===== config.mk =====
export PLATFORM = asap7
export DESIGN_NAME = uart_cmd_arbiter
export DESIGN_NICKNAME = d
export VERILOG_FILES = /design/src/rtl/uart_cmd_arbiter.sv
export SDC_FILE = /design/constraint.sdc
export NUM_CORES = 1
export LEC_CHECK = 0
export ABC_AREA = 1
export BUFFER_PORTS_ARGS = -buffer_cell BUFx2_ASAP7_75t_R
export CAP_MARGIN = 20
export CORE_ASPECT_RATIO = 1.75
export CORE_MARGIN = 2.5
export CORE_UTILIZATION = 54
export CORNER = TC
export DETAILED_ROUTE_END_ITERATION = 8
export GPL_TIMING_DRIVEN = 1
export HOLD_SLACK_MARGIN = 8.0
export MAX_ROUTING_LAYER = M5
export PLACE_DENSITY = 0.88
export RECOVER_POWER = 100
export SYNTH_ARGS = -nofsm -noshare
export SYNTH_HDL_FRONTEND = slang
export SYNTH_SLANG_ARGS = --single-unit

===== constraint.sdc =====
# times in ps, capacitances in fF
create_clock -name clk -period 440 [get_ports clk]
set_clock_uncertainty 20 [all_clocks]
set_input_delay 66 -clock clk [delete_from_list [all_inputs] [get_ports clk]]
set_output_delay 66 -clock clk [all_outputs]
set_load 0.5 [all_outputs]

===== src/rtl/uart_cmd_arbiter.sv =====
`default_nettype none
// ============================================================================
// Module   : uart_cmd_arbiter
// Brief    : Round-robin arbiter that serialises multi-byte commands, MSB byte
//            first, onto one valid/ready byte stream with an idle gap between.
// Revision : 1.0 - initial release
// ============================================================================
module uart_cmd_arbiter #(
    parameter int NUM_REQ    = 4,
    parameter int CMD_WIDTH  = 16,
    parameter int GAP_CYCLES = 16,
    localparam int c_ID_W    = (NUM_REQ > 1) ? $clog2(NUM_REQ) : 1
) (
    input  logic                         clk,
    input  logic                         rst,
    input  logic [NUM_REQ*CMD_WIDTH-1:0] req_cmd,
    input  logic [NUM_REQ-1:0]           req_vld,
    output logic [NUM_REQ-1:0]           req_rdy,
    output logic [7:0]                   byte_data,
    output logic                         byte_vld,
    input  logic                         byte_rdy,
    output logic [c_ID_W-1:0]            grant_id,
    output logic                         busy
);

    localparam int c_NUM_BYTES = CMD_WIDTH / 8;
    localparam int c_CNT_W     = (c_NUM_BYTES > 1) ? $clog2(c_NUM_BYTES) : 1;
    localparam int c_GAP_W     = (GAP_CYCLES > 0) ? $clog2(GAP_CYCLES + 1) : 1;

    localparam logic [c_CNT_W-1:0] c_LAST_BYTE = c_CNT_W'(c_NUM_BYTES - 1);
    localparam logic [c_GAP_W-1:0] c_GAP_LOAD  = c_GAP_W'((GAP_CYCLES > 0) ? GAP_CYCLES - 1 : 0);

    typedef enum logic [1:0] {
        S_IDLE = 2'd0,
        S_SEND = 2'd1,
        S_GAP  = 2'd2
    } state_t;

    state_t                 r_state;
    logic [c_ID_W-1:0]      r_ptr;
    logic [c_ID_W-1:0]      r_grant_id;
    logic [CMD_WIDTH-1:0]   r_shift;
    logic [c_CNT_W-1:0]     r_byte_cnt;
    logic [c_GAP_W-1:0]     r_gap_cnt;
    logic [7:0]             r_byte_data;
    logic                   r_byte_vld;

    logic [c_ID_W-1:0]      w_winner;
    logic [c_ID_W-1:0]      w_idx;
    logic [c_ID_W-1:0]      w_ptr_next;
    logic                   w_found;
    logic                   w_accept;
    logic [CMD_WIDTH-1:0]   w_win_cmd;

    // Search starts at r_ptr and wraps; the first pending requester wins.
    always_comb begin
        w_winner = '0;
        w_found  = 1'b0;
        w_idx    = '0;
        for (int k = 0; k < NUM_REQ; k++) begin
            w_idx = c_ID_W'((int'(r_ptr) + k) % NUM_REQ);
            if (!w_found && req_vld[w_idx]) begin
                w_found  = 1'b1;
                w_winner = w_idx;
            end
        end
    end

    assign w_ptr_next = c_ID_W'((int'(w_winner) + 1) % NUM_REQ);
    assign w_win_cmd  = req_cmd[int'(w_winner)*CMD_WIDTH +: CMD_WIDTH];
    assign w_accept   = (r_state == S_IDLE) && w_found;

    // The accept strobe is combinational, so it is also masked while reset is held.
    assign req_rdy   = (w_accept && !rst) ? (NUM_REQ'(1) << w_winner) : '0;
    assign byte_data = r_byte_data;
    assign byte_vld  = r_byte_vld;
    assign grant_id  = r_grant_id;
    assign busy      = (r_state != S_IDLE);

    always_ff @(posedge clk or posedge rst) begin
        if (rst) begin
            r_state     <= S_IDLE;
            r_ptr       <= '0;
            r_grant_id  <= '0;
            r_shift     <= '0;
            r_byte_cnt  <= '0;
            r_gap_cnt   <= '0;
            r_byte_data <= '0;
            r_byte_vld  <= 1'b0;
        end else begin
            case (r_state)
                S_IDLE: begin
                    if (w_accept) begin
                        r_byte_data <= w_win_cmd[CMD_WIDTH-1 -: 8];
                        r_shift     <= w_win_cmd << 8;
                        r_byte_vld  <= 1'b1;
                        r_byte_cnt  <= '0;
                        r_grant_id  <= w_winner;
                        r_ptr       <= w_ptr_next;
                        r_state     <= S_SEND;
                    end
                end
                S_SEND: begin
                    if (r_byte_vld && byte_rdy) begin
                        if (r_byte_cnt == c_LAST_BYTE) begin
                            r_byte_vld <= 1'b0;
                            if (GAP_CYCLES == 0) begin
                                r_state <= S_IDLE;
                            end else begin
                                r_gap_cnt <= c_GAP_LOAD;
                                r_state   <= S_GAP;
                            end
                        end else begin
                            r_byte_cnt  <= r_byte_cnt + 1'b1;
                            r_byte_data <= r_shift[CMD_WIDTH-1 -: 8];
                            r_shift     <= r_shift << 8;
                        end
                    end
                end
                S_GAP: begin
                    if (r_gap_cnt == '0) begin
                        r_state <= S_IDLE;
                    end else begin
                        r_gap_cnt <= r_gap_cnt - 1'b1;
                    end
                end
                default: begin
                    r_state    <= S_IDLE;
                    r_byte_vld <= 1'b0;
                end
            endcase
        end
    end

endmodule
`default_nettype wire


After elaboration in Yosys (flattened, before gate mapping)
Index checks and enable logic that the tools add are counted.
{"block": "word_totals", "regBits": 37, "inputBits": 71, "out_inout_bits": 16, "wordCells": 92}
{"block": "classes", "add_sub_neg": 6, "order_cmp": 4, "n_eq_ne": 8, "n_shift": 2, "mux": 42, "bitwise_logic": 1, "reduce_logical": 21}
{"op": "$shiftx A64 B7 Y16", "n": 1}
{"op": "$mux W16", "n": 3}
{"op": "$pmux W16 S2", "n": 1}
{"op": "$mux W8", "n": 3}
{"op": "$mux W2", "n": 8}
{"op": "$pmux W8 S2", "n": 1}
{"op": "$reduce_and A4 Y1", "n": 4}
{"op": "$mux W5", "n": 3}
{"op": "$mux W1", "n": 14}
{"op": "$lt A2 B3 Y1 const B", "n": 4}
{"op": "$ne A2 B2 Y1 const B", "n": 6}
{"op": "$pmux W5 S2", "n": 1}
{"op": "$bmux W1 S2", "n": 4}
{"op": "$logic_and A1 B1 Y1", "n": 6}
{"op": "$pmux W2 S3", "n": 1}
{"op": "$reduce_bool A2 Y1", "n": 3}
{"op": "$logic_not A5 Y1", "n": 1}
{"op": "$sub A5 B1 Y5 const B", "n": 1}
{"op": "$add A2 B1 Y2 const B", "n": 2}
{"op": "$add A2 B2 Y2 const B", "n": 2}
{"op": "$logic_not A1 Y1", "n": 4}
{"op": "$mux W4", "n": 1}
{"op": "$shl A1 B2 Y4 const A", "n": 1}
{"op": "$pmux W1 S3", "n": 1}
{"op": "8 further kinds", "n": 8}

Longest topological paths before layout
Gate-level depths: netlist (run 1).
{"block": "logic_depth", "word_depth": 15, "ltp_mapped": 14, "mapped_depth_nobuf": 12}

Least setup slack after synthesis (run 1)
OpenSTA, ideal clock, no wires.
{"block": "synth_path", "path_type": "reg-to-output", "startpoint": "register r_ptr[0]", "endpoint": "output req_rdy[3]", "arrival_ps": 328.7, "t_required_ps": 354.0, "setup_slack_ps": 25.3, "path_stages_with_launch": 13, "n_path_buf": 2, "cell_sequence": "DFFASRHQNx1 > BUFx6f > INVx2 > NAND2x1 > NAND2x1 > INVx1 > NAND2x1 > OAI21x1 > OAI21x1 > NOR2x2 > INVx3 > BUFx6f > AND4x1"}
{"block": "synth_between", "elab_chain_cells": 15, "word_cells_on_any_way": 29, "cone_classes": "3 x add/sub; 1 x shift; 17 x mux; 8 x reduce/logical"}
{"item": "from (decl)", "line_no": "40", "source": "logic [c_ID_W-1:0] r_ptr;"}
{"item": "from (signal assigned)", "line_no": "99", "source": "r_ptr <= w_ptr_next;"}
{"item": "branches (longest 14 deep; another with $add A2 B1 Y2)"}
{"item": "$mux W4 *", "line_no": "74", "source": "assign req_rdy = (w_accept && !rst) ? (NUM_REQ'(1) << w_winner) : '0;"}
{"item": "to (decl)", "line_no": "18", "source": "output logic [NUM_REQ-1:0] req_rdy,"}
Mark *: on every way between the ends. The select of a mux whose other input is x is not followed.

Worst setup path after layout (run 1)
{"block": "layout_path", "startpoint": "register r_ptr[0]", "endpoint": "output req_rdy[2]"}
The elaborated chain is that of the path after synthesis.

==> flow_summary.yaml, run 1 <==
global_route:
  grt_pass1_vias: 3235
  grt_max_degree: 33
  track_usage: 0.0878
  grt_pass1_wl_mm: 1.62
  gr-total-overflow: 0
placement:
  globalplace.congestion: 0.608
  place_hpwl_um: 904
  portBuffers: 86
  dp_cells: 516
worst_setup_path:
  required_ps: 354
  critical-path-top-delay-family: "simple AND/OR/NAND/NOR gates"
  worst-setup-path-type: "flop to primary output"
  cp.arrival_ps: 364
  slowest_stage: "DFFASRHQNx1"
  path_cells: "XOR2x2 -> INVx3 -> NAND2x1 -> NAND2x2 -> AND2x2 -> OAI21x1 -> INVx2 -> NOR2x1 -> AND3x1 -> BUFx3"
  cp-start-kind: "flop"
  path_buf_inv: 3
  path_max_fanout: 4
  reg2reg_to: "byte_data[0]"
  reg2regPathDepth: 13
  r2r-start: "r_ptr[0]"
  critPathCaptureType: "primary output"
  cpPeakStageDelay_ps: 82
  r2r_slack_ps: 11
floorplan:
  start_util: 0.559
  rows: 41
  fp.dieW_um: 11.5
  dieArea_um2: 187
  die_h_um: 16.3
  core-area_um2: 70.5
  pin_count: 87
logic_synthesis:
  yosysUniqueCellTypes: 24
  synthCells: 325
  ys_ff_latch: 29
  ys_seq_area_frac: 0.279
  synth_top_flop_cell: "DFFASRHQNx1"
  syn-cell-area_um2: 39.5
  syn_area_per_cell_um2: 0.121
  synth_warnings: 1
  async_flop_share: 1.00
drt:
  route.m4.wl_um: 133
  drtIter0Drc: 89
  viasPerCell: 5.94
  wl_m3_um: 577
  drtAntennaViolNets: 0
  first_pass_iters: 3
  wirelength_mm: 1.06
  wl_per_cell_um: 1.97
  drcViolationCount: 0
  num_vias: 3194
  drt-m2-wl_um: 272
clock_network:
  cts_buffers: 5
  clk_path_buf_depth: 2
  clock_latency_ps: 54
  cts.sinks: 29
  htreeDepth: 2
  clk_pin_slew_worst_paths_ps: 21
  cts_hold_buf: 0
  cts_tree: "built"
  clock-root-buffer: "BUFx4"
sta:
  slew_viol_final: 0
  min_period_over_period: 1.02
  hold_viol: 0
  finalWorstSetupSlack_ps: -10.5
  setup_violations: 3
  rsz0062_at_grt: "true"
  max_freq_mhz: 2220
  tightest_slew_ps: 95.0
  period_minus_slack_ps: 450
  max_slew_margin: 0.703
worst_hold_path:
  hold_end: "r_shift[8]"
  hold_class: "input port to flop"
  hp-start: "req_cmd[16]"
  min_path_cells: 5
cells_and_area:
  layout.cells.non_filler: 538
  final_common_cell: "BUFx2"
  fin_util: 0.730
  n_antenna_cell: 0
  final_nets: 526
  layout_common_cells: "83 x BUFx2, 66 x NAND2x1, 49 x OAI21x1"
  area_growth_pct: 30.5
  drive_gt1_frac: 0.307
run_status:
  outcome: "complete, but fails checks"
  violations: "setup timing"
job:
  drv_cap: 0
==> layer usage <==
| metal | global-route usage | share of wire |
|---|---|---|
| M7 | - | 0 |
| M6 | - | 0 |
| M5 | 0.0327 | 0.073 |
| M4 | 0.0424 | 0.13 |
| M3 | 0.160 | 0.54 |
| M2 | 0.0923 | 0.26 |
==> worst reg2reg max path, delay by kind of cell (launching register included) <==
| kind | cells | stage delay [ps] |
|---|---|---|
| AND/OR/NAND/NOR | 5 | 112 |
| buffers and inverters | 4 | 85 |
| flip-flops | 1 | 82 |
| AO/OA/AOI/OAI | 3 | 58 |
| XOR/XNOR | 1 | 55 |
==> Yosys cell counts, drive strengths merged, types with 5 or more instances <==
cell / instances / area share
AO21: 18 / 0.040
NOR3: 10 / 0.041
OAI21: 49 / 0.14
NAND2: 68 / 0.15
BUF: 19 / 0.047
AOI21: 38 / 0.11
OAI22: 8 / 0.030
DFFASRHQN: 29 / 0.28
AND2: 5 / 0.011
NOR2: 27 / 0.061
INV: 38 / 0.044
==> state kept, by name, summed over array words and instances, names as in the netlist <==
| signal | count |
|---|---|
| r_ptr | 2 |
| grant_id | 2 |
| r_byte_cnt | 1 |
| r_state | 2 |
| r_shift | 8 |
| byte_vld | 1 |
| r_gap_cnt | 5 |
| byte_data | 8 |
==> what timing repair did <==
item,4_1_cts,5_1_grt
pin swaps,6,8
gates cloned,0,0
gates resized for setup,6,5
endpoints found under the hold margin,0,0
setup endpoints to repair,3,4
setup buffers,8,6
==> worst max-delay path by stage <==
stage | start | endpoint | slack, ps | cells after the start
after CTS | r_ptr[0] | req_rdy[2] | -13 | 11
after global placement | r_ptr[0] | byte_data[4] | 41 | 12
after detailed placement | r_ptr[0] | byte_data[4] | 35 | 12
after global routing | r_ptr[0] | req_rdy[2] | -21 | 11
final | r_ptr[0] | req_rdy[2] | -10 | 10
after floorplan | r_ptr[0] | req_rdy[3] | 25 | 12
==> cell families after synthesis <==
logic type	Yosys count	synth area share
flip-flops	29	0.279
AND/OR/NAND/NOR	119	0.285
other	1	0.00111
AO/OA/AOI/OAI	118	0.341
XOR/XNOR	1	0.00407
buffers and inverters	57	0.0905
==> per-stage QoR <==
stage	hold slack [ps]	worst slack (ps)	cell area [um2]	setup TNS [ps]
after floorplan	35.0	25.3	40.7	0
after global placement	36.1	40.9	48.9	0
after global routing	25.8	-21.5	51.5	-57.1
after CTS	26.2	-12.9	50.7	-26.9
final	26.4	-10.5	51.5	-22.7
after detailed placement	37.3	34.8	48.9	0
==> cell type report <==
| class | count | area (um2) |
|---|---|---|
| clock buffer | 6 | 0.714 |
| multi-input combinational | 238 | 25.0 |
| sequential | 29 | 11.0 |
| clock inverter | 2 | 0.146 |
| inverter | 38 | 1.76 |
| timing repair buffer | 114 | 9.17 |
| tie | 29 | 1.27 |
| tap | 82 | 2.39 |
| fill | 375 | 19.1 |
Power of run 1 is not shown: default switching activity piles up to over one toggle a cycle in this logic, so the estimate is an artifact.
==> run 2: changes to the inputs <==
--- a/config.mk
+++ b/config.mk
@@ -6,17 +6,17 @@
 export NUM_CORES = 1
 export LEC_CHECK = 0
 export ABC_AREA = 1
-export BUFFER_PORTS_ARGS = -buffer_cell BUFx2_ASAP7_75t_R
 export CAP_MARGIN = 20
 export CORE_ASPECT_RATIO = 1.75
 export CORE_MARGIN = 2.5
-export CORE_UTILIZATION = 54
+export CORE_UTILIZATION = 59
 export CORNER = TC
 export DETAILED_ROUTE_END_ITERATION = 8
+export DONT_BUFFER_PORTS = 1
 export GPL_TIMING_DRIVEN = 1
 export HOLD_SLACK_MARGIN = 8.0
 export MAX_ROUTING_LAYER = M5
-export PLACE_DENSITY = 0.88
+export PLACE_DENSITY = 0.82
 export RECOVER_POWER = 100
 export SYNTH_ARGS = -nofsm -noshare
 export SYNTH_HDL_FRONTEND = slang
==> run 2 against run 1 <==
Against the previous run:
- the run now ends clean
- die area decreased by 5.4%
- via count decreased by 7.1%
- sequential cell count unchanged
- wire length decreased by 5.9%
- core utilization decreased by 1.4 points
- clock-buffer cell count increased by 2
- cell count decreased by 15%
- critical endpoint unchanged
==> flow_summary.yaml, run 2 (synthesized netlist as in run 1, its figures left out) <==
worst_setup_path:
  crit_start: "r_ptr[0]"
  critPathCaptureType: "primary output"
  required_ps: 354
  crit_end: "req_rdy[2]"
  r2r_slack_ps: 39
  reg2regPathDepth: 13
  r2r-start: "r_ptr[0]"
  cp-start-kind: "flop"
  path_max_fanout: 6
  worst-setup-path-type: "flop to primary output"
  reg2reg_to: "byte_data[1]"
  cp.arrival_ps: 351
cells_and_area:
  design_area_um2: 46.0
  final_common_cell: "NAND2x1"
  layout_common_cells: "64 x NAND2x1, 49 x OAI21x1, 38 x AOI21x1"
  area_growth_pct: 16.6
  n_antenna_cell: 0
  fill_cells: 369
  final_nets: 451
  drive_gt1_frac: 0.171
global_route:
  gr-total-overflow: 0
  track_usage: 0.0883
  busiest_layer: "M3"
  grt_max_degree: 34
  grtUsagem4: 0.0421
  grt_pass1_wl_mm: 1.49
  grt_pass1_vias: 2910
  grt_use_m2: 0.106
  use_m3: 0.148
worst_hold_path:
  hold_class: "input port to flop"
sta:
  hold_viol: 0
  max_slew_margin: 0.640
  max_freq_mhz: 2290
  tightest_slew_ps: 115
  setup_violations: 0
  finalWorstSetupSlack_ps: 3.19
  slew_viol_final: 0
  whs_ps: 11.4
  rsz0062_at_grt: "true"
  period_minus_slack_ps: 437
  min_period_over_period: 0.993
placement:
  dp_worst_setup_slack_ps: 25.0
  portBuffers: 0
  globalplace.congestion: 0.624
  placedInstanceArea_um2: 42.3
  place_hpwl_um: 825
floorplan:
  core-area_um2: 64.3
  start_util: 0.614
  die_h_um: 15.8
  fp.dieW_um: 11.2
  pin_count: 87
  rows: 39
  dieArea_um2: 177
clock_network:
  cts_tree: "built"
  cts_buffers: 5
  clk_pin_slew_worst_paths_ps: 28
  cts.sinks: 29
  clock_latency_ps: 50
  clk_path_buf_depth: 2
  htreeDepth: 2
  clock-root-buffer: "BUFx2"
run_status:
  outcome: "finished, final reports clean"
drt:
  viasPerCell: 6.47
  wirelength_um: 997
  drcViolationCount: 0
  num_vias: 2968
  drtIter0Drc: 66
  wl_per_cell_um: 2.17
  first_pass_iters: 2
  drtAntennaViolNets: 0
job:
  drv_cap: 0
run 2: changes by cell type in the layout (fill, tap and decap cells not counted), moves of 2 or more:
| cell | delta |
|---|---|
| BUFx2 | -74 |
| BUFx3 | +5 |
| BUFx4 | -5 |
| INVx3 | -3 |
| NAND2x1 | -2 |
| NAND2x2 | +2 |
run 2: cell type report:
| class | instances | area, um2 | share of cell area |
|---|---|---|---|
| multi-input combinational | 238 | 25.1 | 0.545 |
| sequential | 29 | 11.0 | 0.239 |
| timing repair buffer | 39 | 3.78 | 0.0821 |
| tap | 78 | 2.27 | 0.0494 |
| inverter | 38 | 1.76 | 0.0384 |
| tie | 29 | 1.27 | 0.0276 |
| clock buffer | 8 | 0.846 | 0.0184 |
run 2: metal layers:
layer	vias up	part of all wire	routed length, um
M7	-	0	0
M6	0	0	0
M5	0	0.081	81
M4	58	0.14	136
M3	191	0.52	521
M2	1573	0.26	258
M1	1146	-	-
run 2: how the worst min path moves through the flow:
stage                       startpoint      endpoint  slack [ps]  cells past startpoint
after CTS                  req_cmd[18]   r_shift[10]          10                      4
after global placement    r_gap_cnt[0]  r_gap_cnt[0]          36                      1
after detailed placement  r_gap_cnt[0]  r_gap_cnt[0]          37                      1
after floorplan           r_gap_cnt[0]  r_gap_cnt[0]          35                      1
after global routing       req_cmd[18]   r_shift[10]           9                      4
final                      req_cmd[18]   r_shift[10]          11                      4
run 2: what timing repair did:
action / 4_1_cts / 5_1_grt
gates cloned: 0 / 1
endpoints found under the setup margin: 4 / 4
hold buffers: 2 / 0
resized for setup: 8 / 5
endpoints found under the hold margin: 2 / 0
setup buffers: 9 / 16
pin swaps: 1 / 11
run 2: critical path, stage by stage (launching register included):
cell	delay, ps
DFFASRHQNx1	84
INVx3	27
BUFx3	23
NAND2x1	9
NAND2x1	20
NAND2x1	17
NAND2x1	20
OAI21x1	13
OAI21x1	24
INVx1	18
NOR2x1	16
AND3x1	28
run 2: stage by stage:
stage          TNS, ps  instances  utilization
2_1_floorplan        0        353            -
3_3_place_gp         0        423        0.658
3_5_place_dp         0        423        0.658
4_1_cts          -5.96        442        0.689
5_1_grt          -42.2        459        0.716
6_report             0        459        0.716
Power of run 2 is left out for the same reason.
==> run 3: changes to the inputs <==
==> constraint.sdc (replaced) <==
# times in ps, capacitances in fF
create_clock -name clk -period 442 [get_ports clk]
set_clock_uncertainty 20 [all_clocks]
set_input_delay 66.3 -clock clk [delete_from_list [all_inputs] [get_ports clk]]
set_output_delay 66.3 -clock clk [all_outputs]
set_load 0.5 [all_outputs]
==> run 3 against run 2 <==
Against the previous run:
- worst hold slack lost 1.3 ps
- sequential cell count did not move
- clock-buffer cell count unchanged
- die area is the same
- sequential share of layout area rose by 0.28 points
- core utilization shrank 0.82 points
- wire length is 0.80% higher
- critical path depth is 2 lower
- final area fell by 1.1%
- via count fell by 0.67%
- setup slack worse by 2.7 ps
- register-to-register slack lost 26 ps
==> flow_summary.yaml, run 3 (synthesized netlist as in run 1, its figures left out) <==
run_status:
  outcome: "finished, final reports clean"
worst_setup_path:
  reg2regPathDepth: 13
  path_cells: "BUFx3 -> XOR2x2 -> OAI21x1 -> NAND2x2 -> AND2x2 -> OAI21x1 -> BUFx6f -> NOR2x1 -> AND3x1"
  crit_start: "r_ptr[0]"
  r2r-start: "r_ptr[0]"
  r2r_slack_ps: 13
  required_ps: 356
  worst-setup-path-type: "flop to primary output"
  critical-path-top-delay-family: "simple AND/OR/NAND/NOR gates"
  cp.arrival_ps: 355
  slowest_stage: "DFFASRHQNx1"
  crit_end: "req_rdy[1]"
  path_buf_inv: 2
  critPathCaptureType: "primary output"
  cp-start-kind: "flop"
  cpMostUsedCell: "OAI21x1"
  cpPeakStageDelay_ps: 83
  reg2reg_to: "byte_data[4]"
  cp.depth: 9
  path_max_fanout: 4
sta:
  rsz0062_at_grt: "true"
  fin_tns_setup_ps: 0
  max_slew_margin: 0.612
  hold_viol: 0
  min_period_over_period: 0.999
  setup_violations: 0
  slew_viol_final: 0
  finalWorstSetupSlack_ps: 0.543
  tightest_slew_ps: 124
  period_minus_slack_ps: 441
  max_freq_mhz: 2270
  whs_ps: 10.2
drt:
  drtIter0Drc: 59
  wl_per_cell_um: 2.22
  first_pass_iters: 4
  num_vias: 2948
  viasPerCell: 6.52
  wirelength_mm: 1.01
  drtAntennaViolNets: 0
  drcViolationCount: 0
global_route:
  grt_pass1_vias: 2885
  track_usage: 0.0900
  grt_pass1_wl_mm: 1.53
  gr-total-overflow: 0
  grt_max_degree: 34
placement:
  dp_worst_setup_slack_ps: 25.0
  place_hpwl_um: 841
  portBuffers: 0
  globalplace.congestion: 0.631
floorplan:
  fp.dieW_um: 11.2
  dieArea_um2: 177
  core-area_um2: 64.3
  die_h_um: 15.8
  pin_count: 87
  rows: 39
  start_util: 0.614
cells_and_area:
  fill_cells: 358
  area_growth_pct: 15.3
  drive_gt1_frac: 0.155
  n_antenna_cell: 0
  final_common_cell: "NAND2x1"
  final_nets: 444
  layout_common_cells: "65 x NAND2x1, 49 x OAI21x1, 38 x AOI21x1"
clock_network:
  clock-root-buffer: "BUFx2"
  htreeDepth: 2
  cts_buffers: 5
  clock_latency_ps: 50
  clk_path_buf_depth: 2
  cts_tree: "built"
  clk_pin_slew_worst_paths_ps: 29
  cts.sinks: 29
worst_hold_path:
  hold_class: "input port to flop"
  hp-start: "req_cmd[18]"
job:
  drv_cap: 0
-- run 3: stage by stage --
step | utilization | cells | area, um2
after floorplan | - | 353 | 40.7
after global placement | 0.658 | 423 | 42.3
after detailed placement | 0.658 | 423 | 42.3
after CTS | 0.698 | 446 | 44.8
after global routing | 0.708 | 452 | 45.5
final | 0.708 | 452 | 45.5
-- run 3: how the worst min path moves through the flow --
| stage | endpoint | slack [ps] | cells after the start |
|---|---|---|---|
| after global routing | r_shift[10] | 9 | 4 |
| after floorplan | r_gap_cnt[0] | 35 | 1 |
| final | r_shift[10] | 10 | 4 |
| after CTS | r_shift[10] | 10 | 4 |
| after global placement | r_gap_cnt[0] | 36 | 1 |
| after detailed placement | r_ptr[1] | 38 | 1 |
-- run 3: repair_timing --
item	4_1_cts	5_1_grt
resized for setup	11	3
pin swaps	2	7
hold endpoints to repair	1	0
setup endpoints to repair	4	4
hold buffers	2	0
setup buffers	13	5
gates cloned	0	1
-- run 3: tightest hold or removal path, stage by stage --
cell	delay, ps
OAI21x1	5
AOI21x1	8
NOR2x1	10
OAI22x1	9
-- run 3: cell type report --
type,instances,area [um2],area share
inverters,38,1.79,0.0394
multi-input cells,238,25.0,0.550
repair buffers,32,3.28,0.0721
well taps,78,2.27,0.0500
flip-flops and latches,29,11.0,0.242
clock buffers,8,0.846,0.0186
tie cells,29,1.27,0.0279
-- run 3: per-layer routing --
layer,GRT usage,wire length (um)
M2,0.109,263
M3,0.154,531
M4,0.0437,139
M5,0.0287,70
M6,-,0
M7,-,0
Power of run 3 is left out for the same reason.
